===== src/rtl/receiver.sv =====
// Serial frame receiver: start '1', 8 data bits LSB first, stop '0', idle '0'.
// Optional stop-bit checking is enabled with `define RECEIVER_FRAME_CHECK_EN.
module receiver #(
  parameter int CLKS_PER_BIT = 1
) (
  input  logic       clk,
  input  logic       rst,
  input  logic       rxd,
  input  logic       ack,
  output logic [7:0] data,
  output logic       data_valid,
  output logic       frame_error,
  output logic       overrun
);
  localparam int CW = 10;
  localparam logic [CW-1:0] FULL    = CW'(CLKS_PER_BIT - 1);
  localparam logic [CW-1:0] HALF_M1 = (CLKS_PER_BIT > 1) ? CW'(CLKS_PER_BIT / 2 - 1) : '0;

  typedef enum logic [1:0] {IDLE, START, DATA, STOP} state_t;

  state_t        state_q;
  logic [CW-1:0] cnt_q;
  logic [2:0]    idx_q;
  logic [7:0]    shift_q;
  logic [7:0]    data_q;
  logic          dv_q, ovr_q, fe_q, wait_low_q;
  logic          start_det, stop_bad;

`ifdef RECEIVER_FRAME_CHECK_EN
  // After a bad stop the line must return low before a new start is accepted.
  assign start_det = rxd && !wait_low_q;
  assign stop_bad  = rxd;
`else
  assign start_det = rxd;
  assign stop_bad  = 1'b0;
`endif

  always_ff @(posedge clk) begin
    if (rst) begin
      state_q    <= IDLE;
      cnt_q      <= '0;
      idx_q      <= '0;
      shift_q    <= '0;
      data_q     <= '0;
      dv_q       <= 1'b0;
      ovr_q      <= 1'b0;
      fe_q       <= 1'b0;
      wait_low_q <= 1'b0;
    end else begin
      fe_q <= 1'b0;
      if (ack && dv_q) dv_q <= 1'b0;   // a commit below on this edge takes priority
      if (!rxd) wait_low_q <= 1'b0;
      case (state_q)
        IDLE: if (start_det) begin
          idx_q <= '0;
          if (CLKS_PER_BIT == 1) begin
            state_q <= DATA;
            cnt_q   <= '0;
          end else begin
            state_q <= START;
            cnt_q   <= HALF_M1;
          end
        end
        START: if (cnt_q == '0) begin
          state_q <= rxd ? DATA : IDLE;
          cnt_q   <= FULL;
          idx_q   <= '0;
        end else cnt_q <= cnt_q - 1'b1;
        DATA: if (cnt_q == '0) begin
          shift_q[idx_q] <= rxd;
          idx_q          <= idx_q + 1'b1;
          cnt_q          <= FULL;
          if (idx_q == 3'd7) state_q <= STOP;
        end else cnt_q <= cnt_q - 1'b1;
        STOP: if (cnt_q == '0) begin
          state_q <= IDLE;
          if (stop_bad) begin
            fe_q       <= 1'b1;
            wait_low_q <= 1'b1;
          end else if (!dv_q || ack) begin
            data_q <= shift_q;
            dv_q   <= 1'b1;
          end else ovr_q <= 1'b1;
        end else cnt_q <= cnt_q - 1'b1;
        default: state_q <= IDLE;
      endcase
    end
  end

  assign data        = data_q;
  assign data_valid  = dv_q;
  assign frame_error = fe_q;
  assign overrun     = ovr_q;
endmodule


===== config.mk =====
export PLATFORM = asap7
export DESIGN_NAME = receiver
export DESIGN_NICKNAME = d
export VERILOG_FILES = /design/src/rtl/receiver.sv
export SDC_FILE = /design/constraint.sdc
export NUM_CORES = 1
export LEC_CHECK = 0
export BUFFER_PORTS_ARGS = -buffer_cell BUFx2_ASAP7_75t_R
export CELL_PAD_IN_SITES_DETAIL_PLACEMENT = 1
export CELL_PAD_IN_SITES_GLOBAL_PLACEMENT = 2
export CORE_ASPECT_RATIO = 0.5
export CORE_UTILIZATION = 40
export CORNER = BC
export DETAILED_ROUTE_END_ITERATION = 8
export HOLD_SLACK_MARGIN = 6.0
export PLACE_DENSITY = 0.77
export SLEW_MARGIN = 20
export SYNTH_ARGS = -nofsm -noshare
export SYNTH_HDL_FRONTEND = slang
export SYNTH_SLANG_ARGS = --single-unit

===== constraint.sdc =====
# times in ps, capacitances in fF
create_clock -name clk -period 430 [get_ports clk]
set_input_delay 129 -clock clk [delete_from_list [all_inputs] [get_ports clk]]
set_output_delay 129 -clock clk [all_outputs]
set_load 2 [all_outputs]

## After elaboration in Yosys (flattened, before gate mapping)

Cells that the tools add are included.

- $lt $le $gt $ge: 2
- Reduce and logical (&&, ||, !) cells: 14
- Multiply operators: 0
- Shifts and indexed selects: 0
- $add $sub $neg: 2
- Multiplexer cells: 22
- Divide/modulo/power cells: 0
- Equal/unequal tests: 10
- Bitwise gates (word level): 1

Operators with widths:

| kind | count |
|---|---|
| 10-bit two-way mux | 3 |
| 10-bit case mux with 3 select lines | 1 |
| 2-bit two-way mux | 6 |
| 2-bit inequality test (second input constant) | 6 |
| 10-bit logical NOT | 1 |
| 10-bit by 1-bit subtractor with 10-bit output (second input constant) | 1 |
| 3-bit two-way mux | 3 |
| 3-bit case mux with 3 select lines | 1 |
| 8-bit bitwise mux | 1 |
| 2-bit case mux with 4 select lines | 1 |
| 3-bit AND reduction | 2 |
| 1-bit two-way mux | 5 |
| 5-bit AND reduction | 1 |
| 2-bit == test (second input constant) | 2 |
| 3-bit by 4-bit less-than comparator with 1-bit output (second input constant) | 1 |
| 2-bit AND reduction | 2 |
| 4-bit AND reduction | 1 |
| 3-bit by 1-bit adder with 3-bit output (second input constant) | 1 |
| 1-bit demux with 3-bit select | 1 |
| 3-bit == test (second input constant) | 1 |
| 3-bit by 1-bit >= comparator with 1-bit output (second input constant) | 1 |
| 3-bit nonzero test | 1 |
| 2-bit by 1-bit == test with 1-bit output (second input constant) | 1 |
| 1-bit logical AND | 2 |
| 5 further kinds | 5 |

- ROM bits: 0
- Bits in latches: 0
- RAM bits: 0
- Memories: 0
- Bits of input ports: 4
- Output and inout port bits: 11
- Bits in registers: 33

## Logic depth before layout (Yosys ltp)

Gate-level depths: netlist of the first run.

- Depth in word-level cells: 5
- Depth in mapped cells: 7

## Worst setup path after synthesis of the first run

OpenSTA, ideal clock, no wires.

- Kind: in2reg
- Start: input ack
- End: register data_q[0] (netlist: data[0])
- Buffers on the path: 1
- Cell stages on the path: 5
- Setup time: 10.1 ps
- Data required time: 419.9 ps
- Slack: 186.6 ps
- Arrival: 233.3 ps
- Cells stage by stage: OR2x2 AND5x2 BUFx3 NAND2x1 OA211x2

- Word-level cells in the longest chain between the ends: 2

RTL lines:

| element | RTL line | text |
|---|---|---|
| from (decl) | 9 | `input logic ack,` |
| 1-bit logical OR | 80 | `end else if (!dv_q \|\| ack) begin` |
| 3-bit AND reduction (no line) | n/a |  |
| to (signal assigned) | 81 | `data_q <= shift_q;` |
| to (decl) | 25 | `logic [7:0] data_q;` |

No other way between the ends.
A chain may end at the register's enable or synchronous reset.

==> metrics.cfg, run 1 <==
[run_status]
run_status = finished, final reports clean

[clocking]
cts_hold_buf = 0
postCtsResizedCells = 0
cts_buffer_depth = 2
total_cts_buffers = 5
worst_skew_pair.late_latency_ps = 41
cts-root-buf = BUFx4
clkSlewWorstSetupHoldPaths_ps = 16
numClockSinks = 33
tritoncts_clock_tree = done
postCtsSetupRepairBufs = 0
htreeDepth = 2

[finish]
mostFrequentLayoutCells = 33 x DFFHQNx1, 32 x INVx1, 21 x OA211x2
synthToLayoutAreaGrowth_pct = 4.74
mostFrequentLayoutCell = DFFHQNx1
diodes = 0
final_net_count = 215
fillCellCount = 420
fin_area_um2 = 28.0
post_route_cells_drive_above_1_share = 0.302
layoutNonFillerInstCount = 254
post_layout_util = 0.430

[timing]
fin_crit_sh = 0.561
report.final.setup_viol = 0
grt_setup_unrepaired = false
timing_hold_violations_final = 0
max_slew.worst_pin.slew_ps = 111
final.min_clock_period_ps = 241
maximum_clock_skew_at_final_layout_ps = 1.93
slew-limit-headroom = 0.652
max_clock_freq_mhz = 4140
slew_viol_final = 0
tns_ps = 0

[placed_design]
gp_congestion = 0.529
place.detailed.instances = 246
detailed_place.area_um2 = 27.3
dp_hpwl_um = 315
placement.io_buffers = 13

[floorplanning]
rows = 21
num_io_pins = 15
initial_core_util = 0.410
fp.dieArea_um2 = 106
die_height_um = 7.79
floorplan.die.width_um = 13.6
placeable_core_region_um2 = 65.2

[run]
max_cap_violations = 0

[drt]
detail-route-antenna-nets = 0
wl_per_cell_um = 1.78
dr_drc_count = 0
drt_wl_total_um = 453
m4RoutedLength_um = 21
vias = 1766
detailed_routing_iterations_pass_1 = 4
vias_per_cell = 6.95
m2Wirelength_um = 197
detail_route.iter0.violations = 20
wl_m3_um = 221

[grt]
first_global_vias = 1742
grt_max_degree = 27
grt_first_pass_wirelength_um = 772
grt_usage = 0.0572
gr-total-overflow = 0

[synthesis]
synthesis.yosys.warnings = 1
synth_xor_xnor_area_share = 0.00599
synth_top_area_share = 0.359
synthesized_area_per_cell_um2 = 0.128
synth_comb_area_leader = simple AND/OR/NAND/NOR gates
post_synth_num_cell_types = 32
synth_compound_area_frac = 0.202
yosys-top-cells-area = DFFHQNx1 36%, OA211x2 9.2%, INVx1 5.2%
ys_seq_area_frac = 0.359
netlist_area_pre_place_um2 = 26.8
synthCells = 209
synth_adder_area_share = 0
share_of_synthesized_cell_area_in_and_or_nand_and_nor_gates = 0.316
ys_seq_elements = 33
synthesis.nets = 213
synth_area_leader_cell = DFFHQNx1

[worst_setup_path]
critical_path_top_delay_cell = INVx1
setup.worst_path.end_class = register
cp.buffers_inverters = 2
crit_end = cnt_q[6]
regToRegEndpoint = shift_q[5]
crit_path_max_incr_delay_ps = 61
crit_family = buffers and inverters
worstSetupPathDepth = 4
worstPathCellList = BUFx2 > INVx1 > AND3x1 > AO33x2
cp_data_required_time_ps = 462
ff2ff_path_depth = 4
crit_arrival_ps = 274
crit_path_start_kind = input port
critical_path.max_fanout = 26
timing_worst_setup_path_type = in2reg
ff2ff_setup_slack_ps = 220
r2r-start = cnt_q[0]
worstSetupStartpoint = rst

[power_and_ir_drop]
cellLeakagePower_nw = 17.6
power_density_cells_nw_per_um2 = 21100
peak_vdd_ir_uv = 6060

[min_path]
min_path_type = reg2reg

==> cells in the mapped netlist <==
cell type,n
AND4x2,2
TIELOx1,1
AND2x2,4
AND4x1,7
NAND3x1,2
OR2x2,5
AO21x1,4
AND5x2,3
OR4x1,4
NAND2x1,14
BUFx4f,1
OA221x2,1
INVx1,32
NAND3x2,1
AO33x2,1
AND3x1,9
NOR3x1,1
XOR2x2,1
OA21x2,3
OR3x1,11
BUFx6f,4
BUFx3,2
AOI211x1,3
AO32x1,3
BUFx2,11
DFFHQNx1,33
OR5x1,7
OA211x2,21
OAI21x1,2
AOI21x1,5
NOR2x1,10
AO31x2,1
==> worst min path at each step <==
| stage | cells after the start | startpoint | endpoint | slack (ps) |
|---|---|---|---|---|
| finish | 1 | overrun | overrun | 37 |
| global route | 1 | overrun | overrun | 39 |
| CTS | 1 | overrun | overrun | 38 |
| detailed placement | 1 | overrun | overrun | 38 |
| global placement | 1 | overrun | overrun | 37 |
| floorplan | 1 | overrun | overrun | 35 |
==> sequential cells by signal, summed over array words and instances, names as in the netlist <==
signal	cells
idx_q	3
data_valid	1
cnt_q	10
overrun	1
shift_q	8
state_q	2
data	8
==> metrics by stage <==
step | hold WS [ps] | total power, mW | setup WS, ps
3_5_place_dp | 37.6 | 0.518 | 141
6_report | 37.1 | 0.591 | 189
4_1_cts | 37.9 | 0.595 | 189
2_1_floorplan | 35.3 | 0.543 | 187
5_1_grt | 39.1 | 0.614 | 182
3_3_place_gp | 37.1 | 0.515 | 143
==> power by group <==
part           leakage (nW)  internal [mW]  switching [mW]
Combinational          11.6          0.127           0.183
Sequential             5.42          0.162          0.0405
Clock                 0.560         0.0376          0.0418
Total                  17.6          0.327           0.265
==> per-layer routing <==
layer  GRT usage  vias up  part of all wire
M1             -      737                 -
M2         0.125      978              0.43
M3         0.117       38              0.49
M4        0.0207       11             0.046
M5        0.0151        2             0.024
M6             0        0            0.0022
M7             0        -                 0
==> final cells by class <==
| type | instances | area, um2 | area share |
|---|---|---|---|
| multi-input combinational | 125 | 14.0 | 0.500 |
| sequential | 33 | 9.62 | 0.343 |
| inverter | 32 | 1.40 | 0.0499 |
| tap | 42 | 1.22 | 0.0437 |
| timing repair buffer | 13 | 0.948 | 0.0338 |
| clock buffer | 7 | 0.700 | 0.0250 |
| clock inverter | 1 | 0.0729 | 0.00260 |
| tie | 1 | 0.0437 | 0.00156 |
==> cells by family after synthesis <==
logic type,after synthesis
and+or+nand+nor,80
xor gates and xnor gates,1
AOI/OAI and AO/OA,44
DFF,33
buffers and inverters,50
other,1
No activity file was read; power rests on OpenSTA's default activity.
==> inputs of run 2 (changes only) <==
--- a/config.mk
+++ b/config.mk
@@ -5,15 +5,16 @@
 export SDC_FILE = /design/constraint.sdc
 export NUM_CORES = 1
 export LEC_CHECK = 0
+export ABC_AREA = 1
 export BUFFER_PORTS_ARGS = -buffer_cell BUFx2_ASAP7_75t_R
 export CELL_PAD_IN_SITES_DETAIL_PLACEMENT = 1
 export CELL_PAD_IN_SITES_GLOBAL_PLACEMENT = 2
 export CORE_ASPECT_RATIO = 0.5
-export CORE_UTILIZATION = 40
+export CORE_UTILIZATION = 35
 export CORNER = BC
 export DETAILED_ROUTE_END_ITERATION = 8
 export HOLD_SLACK_MARGIN = 6.0
-export PLACE_DENSITY = 0.77
+export PLACE_DENSITY = 0.73
 export SLEW_MARGIN = 20
 export SYNTH_ARGS = -nofsm -noshare
 export SYNTH_HDL_FRONTEND = slang
==> constraint.sdc (replaced) <==
# times in ps, capacitances in fF
create_clock -name clk -period 190 [get_ports clk]
set_input_delay 57 -clock clk [delete_from_list [all_inputs] [get_ports clk]]
set_output_delay 57 -clock clk [all_outputs]
set_load 2 [all_outputs]
==> run 2 against run 1 <==
Effect of this change: register-to-register slack worse by 210 ps; flip-flop and latch count unchanged; count of clock-buffer cells in the layout down 1.
==> metrics.cfg, run 2 <==
[power_and_ir_drop]
p_sw_mw = 0.705  ; was 0.265 mW
peak_vdd_ir_uv = 11800  ; was 6060 uV
cellLeakagePower_nw = 19.9  ; was 17.6 nW
sw_frac_of_total = 0.472  ; was 0.448
p_int_mw = 0.790  ; was 0.327 mW
share_seq_of_total_power = 0.252  ; was 0.343
power_density_cells_nw_per_um2 = 46100  ; was 21,100 nW/um2
power.clock.fraction = 0.136  ; was 0.134
p_comb_frac = 0.612  ; was 0.523
post-layout-total-power_mw = 1.49  ; was 0.591 mW

[timing]
max_slew.worst_pin.slew_ps = 57.8  ; was 111 ps
maximum_clock_skew_at_final_layout_ps = 2.33  ; was 1.93 ps
report.final.setup_viol = 0  ; unchanged
worst_hold_slack_ps = 34.3  ; was 37.1 ps
fin_crit_sh = 0.966
timing_hold_violations_final = 0  ; unchanged
tns_ps = 0  ; unchanged
grt_setup_unrepaired = true  ; was false
slew-limit-headroom = 0.820  ; was 0.652
max_clock_freq_mhz = 5450
slew_viol_final = 0  ; unchanged
final.min_clock_period_ps = 184
fin_ws_ps = 6.42  ; was 189 ps

[finish]
fin_area_um2 = 32.4  ; was 28.0 um2
post_route_cells_drive_above_1_share = 0.254  ; was 0.302
mostFrequentLayoutCell = INVx1  ; was DFFHQNx1
layoutNonFillerInstCount = 314  ; was 254
diodes = 0  ; unchanged
max_reg_flops = 10  ; unchanged
fillCellCount = 535  ; was 420
post_layout_util = 0.417  ; was 0.430
regMostFlops = cnt_q  ; unchanged
mostFrequentLayoutCells = 39 x INVx1, 32 x DFFHQNx1, 31 x AOI21x1  ; was 33 x DFFHQNx1, 32 x INVx1, 21 x OA211x2
synthToLayoutAreaGrowth_pct = 16.9  ; was 4.74%
final_net_count = 271  ; was 215

[worst_setup_path]
crit_arrival_ps = 215  ; was 274 ps
critical_path.max_fanout = 10  ; was 26
worstSetupStartpoint = cnt_q[0]  ; was rst
regToRegEndpoint = data[7]  ; was shift_q[5]
crit_path_start_kind = register  ; was input port
setup.worst_path.end_class = register  ; unchanged
ff2ff_path_depth = 7  ; was 4
r2r-start = cnt_q[0]  ; unchanged
timing_worst_setup_path_type = reg2reg  ; was in2reg
cp_data_required_time_ps = 221  ; was 462 ps
worstPathCellList = NAND2x2 > NOR2x2 > BUFx3 > NAND3x1 > NOR2x1 > AO21x1 > AOI21x1  ; was BUFx2 > INVx1 > AND3x1 > AO33x2
crit_end = data[7]  ; was cnt_q[6]
critical_path_top_delay_cell = DFFHQNx2  ; was INVx1
ff2ff_setup_slack_ps = 6  ; was 220 ps
crit_path_max_incr_delay_ps = 51  ; was 61 ps

[drt]
vias = 1998  ; was 1,766
vias_per_cell = 6.36  ; was 6.95
drt_wl_total_um = 563  ; was 453 um
m2Wirelength_um = 245  ; was 197 um
wl_m3_um = 274  ; was 221 um
detail_route.iter0.violations = 57  ; was 20
dr_drc_count = 0  ; unchanged
wl_per_cell_um = 1.79  ; was 1.78 um
detailed_routing_iterations_pass_1 = 2  ; was 4
m4RoutedLength_um = 33  ; was 21 um
detail-route-antenna-nets = 0  ; unchanged

[grt]
grt_most_used_layer = M2  ; unchanged
gr-total-overflow = 0  ; unchanged
m2_usage = 0.136  ; was 0.125
first_global_vias = 2045  ; was 1,742
grt_usage = 0.0625  ; was 0.0572
fraction_of_m4_tracks_used_by_global_routing = 0.0246  ; was 0.0207
m3_usage = 0.128  ; was 0.117
grt_first_pass_wirelength_um = 944  ; was 772 um
grt_max_degree = 14  ; was 27

[placed_design]
gp_congestion = 0.500  ; was 0.529
placement.io_buffers = 13  ; unchanged
detailed_place.area_um2 = 31.5  ; was 27.3 um2
dp_hpwl_um = 440  ; was 315 um
place.detailed.instances = 306  ; was 246
pre_cts_slack_ps = 4.56  ; was 141 ps

[synthesis]
post_synth_num_cell_types = 23  ; was 32
synthMostInstantiatedCell = INVx1  ; was DFFHQNx1
synth.top_cells.by_count = 40 x INVx1, 33 x DFFHQNx1, 31 x AOI21x1, 21 x AO21x1, 18 x OAI21x1  ; was 33 x DFFHQNx1, 32 x INVx1, 21 x OA211x2, 14 x NAND2x1
synthesis.nets = 237  ; was 213
yosys-top-cells-area = DFFHQNx1 35%, AOI21x1 13%, OAI21x1 7.6%  ; was DFFHQNx1 36%, OA211x2 9.2%, INVx1 5.2%
async_flop_share = 0  ; unchanged
synth_area_leader_cell = DFFHQNx1  ; unchanged
synthesis.yosys.warnings = 1  ; unchanged
synth_top_area_share = 0.347  ; was 0.359
synth_ff_type = DFFHQNx1  ; unchanged
ys_seq_elements = 33  ; unchanged
netlist_area_pre_place_um2 = 27.7  ; was 26.8 um2
ys_seq_area_frac = 0.347  ; was 0.359
synthCells = 233  ; was 209
synthesized_area_per_cell_um2 = 0.119  ; was 0.128 um2

[floorplanning]
num_io_pins = 15  ; unchanged
fp.dieArea_um2 = 121  ; was 106 um2
initial_core_util = 0.357  ; was 0.410
placeable_core_region_um2 = 77.8  ; was 65.2 um2
floorplan.die.width_um = 14.6  ; was 13.6 um
rows = 23  ; was 21
die_height_um = 8.30  ; was 7.79 um

[clocking]
total_cts_buffers = 5  ; unchanged
postCtsSetupRepairBufs = 0  ; unchanged
htreeDepth = 2  ; unchanged
worst_skew_pair.late_latency_ps = 42  ; was 41 ps
tritoncts_clock_tree = done  ; unchanged
numClockSinks = 33  ; unchanged
clkSlewWorstSetupHoldPaths_ps = 17  ; was 16 ps
cts-root-buf = BUFx4  ; unchanged
cts_buffer_depth = 2  ; unchanged

[run]
max_cap_violations = 0  ; unchanged

[min_path]
min_path_type = in2reg  ; was reg2reg

[run_status]
run_status = finished, final reports clean  ; unchanged

[run 2: cell count changes after synthesis, sizes merged, moves of 9 or more]
cell   change
AND4       -9
AOI21     +26
INV       +10
OR3       -10
AO21      +17
NOR2      +11
OA211     -20
OAI21     +16
[run 2: area by class of cell]
cell class / count / area [um2] / share of cell area
Clock buffer: 6 / 0.744 / 0.0229
Clock inverter: 2 / 0.146 / 0.00450
Tap cell: 46 / 1.34 / 0.0414
Inverter: 42 / 1.91 / 0.0589
Timing Repair Buffer: 37 / 3.16 / 0.0976
Sequential cell: 33 / 9.64 / 0.297
Multi-Input combinational cell: 147 / 15.4 / 0.476
Tie cell: 1 / 0.0437 / 0.00135
[run 2: metal layers]
metal / vias to the layer above / share of wire
M1: 829 / -
M2: 1114 / 0.44
M3: 43 / 0.49
M4: 12 / 0.059
M5: 0 / 0.016
M6: 0 / 0
M7: - / 0
[run 2: power by group through the flow]
stage / Combinational [mW] / Sequential (mW) / Clock, mW
2_1_floorplan: 0.678 / 0.395 / 0
3_3_place_gp: 0.912 / 0.385 / 0
3_5_place_dp: 0.919 / 0.387 / 0
4_1_cts: 0.924 / 0.376 / 0.208
5_1_grt: 0.962 / 0.380 / 0.216
6_report: 0.914 / 0.377 / 0.204
[run 2: how the worst min path moves through the flow]
stage / start / slack, ps / to / cells past startpoint
2_1_floorplan: cnt_q[9] / 33 / cnt_q[9] / 1
3_3_place_gp: cnt_q[9] / 34 / cnt_q[9] / 1
3_5_place_dp: cnt_q[9] / 35 / cnt_q[9] / 1
4_1_cts: rst / 34 / cnt_q[2] / 2
5_1_grt: rst / 34 / cnt_q[2] / 2
6_report: rst / 34 / cnt_q[7] / 2
[run 2: kinds of logic after synthesis]
kind of cell | share of synthesized area
compound gates | 0.294
simple gates | 0.263
buf+inv | 0.0951
flops | 0.347
other cells | 0.00158
[run 2: repair_timing]
action	4_1_cts	5_1_grt
hold buffers	0	0
resized for setup	0	1
setup endpoints to repair	0	6
[run 2: critical path: cells and delay by family (launching register included)]
kind	cells	cell delay (ps)
AO/OA/AOI/OAI	2	34
buffers and inverters	1	19
AND/OR/NAND/NOR	4	66
flip-flops	1	51
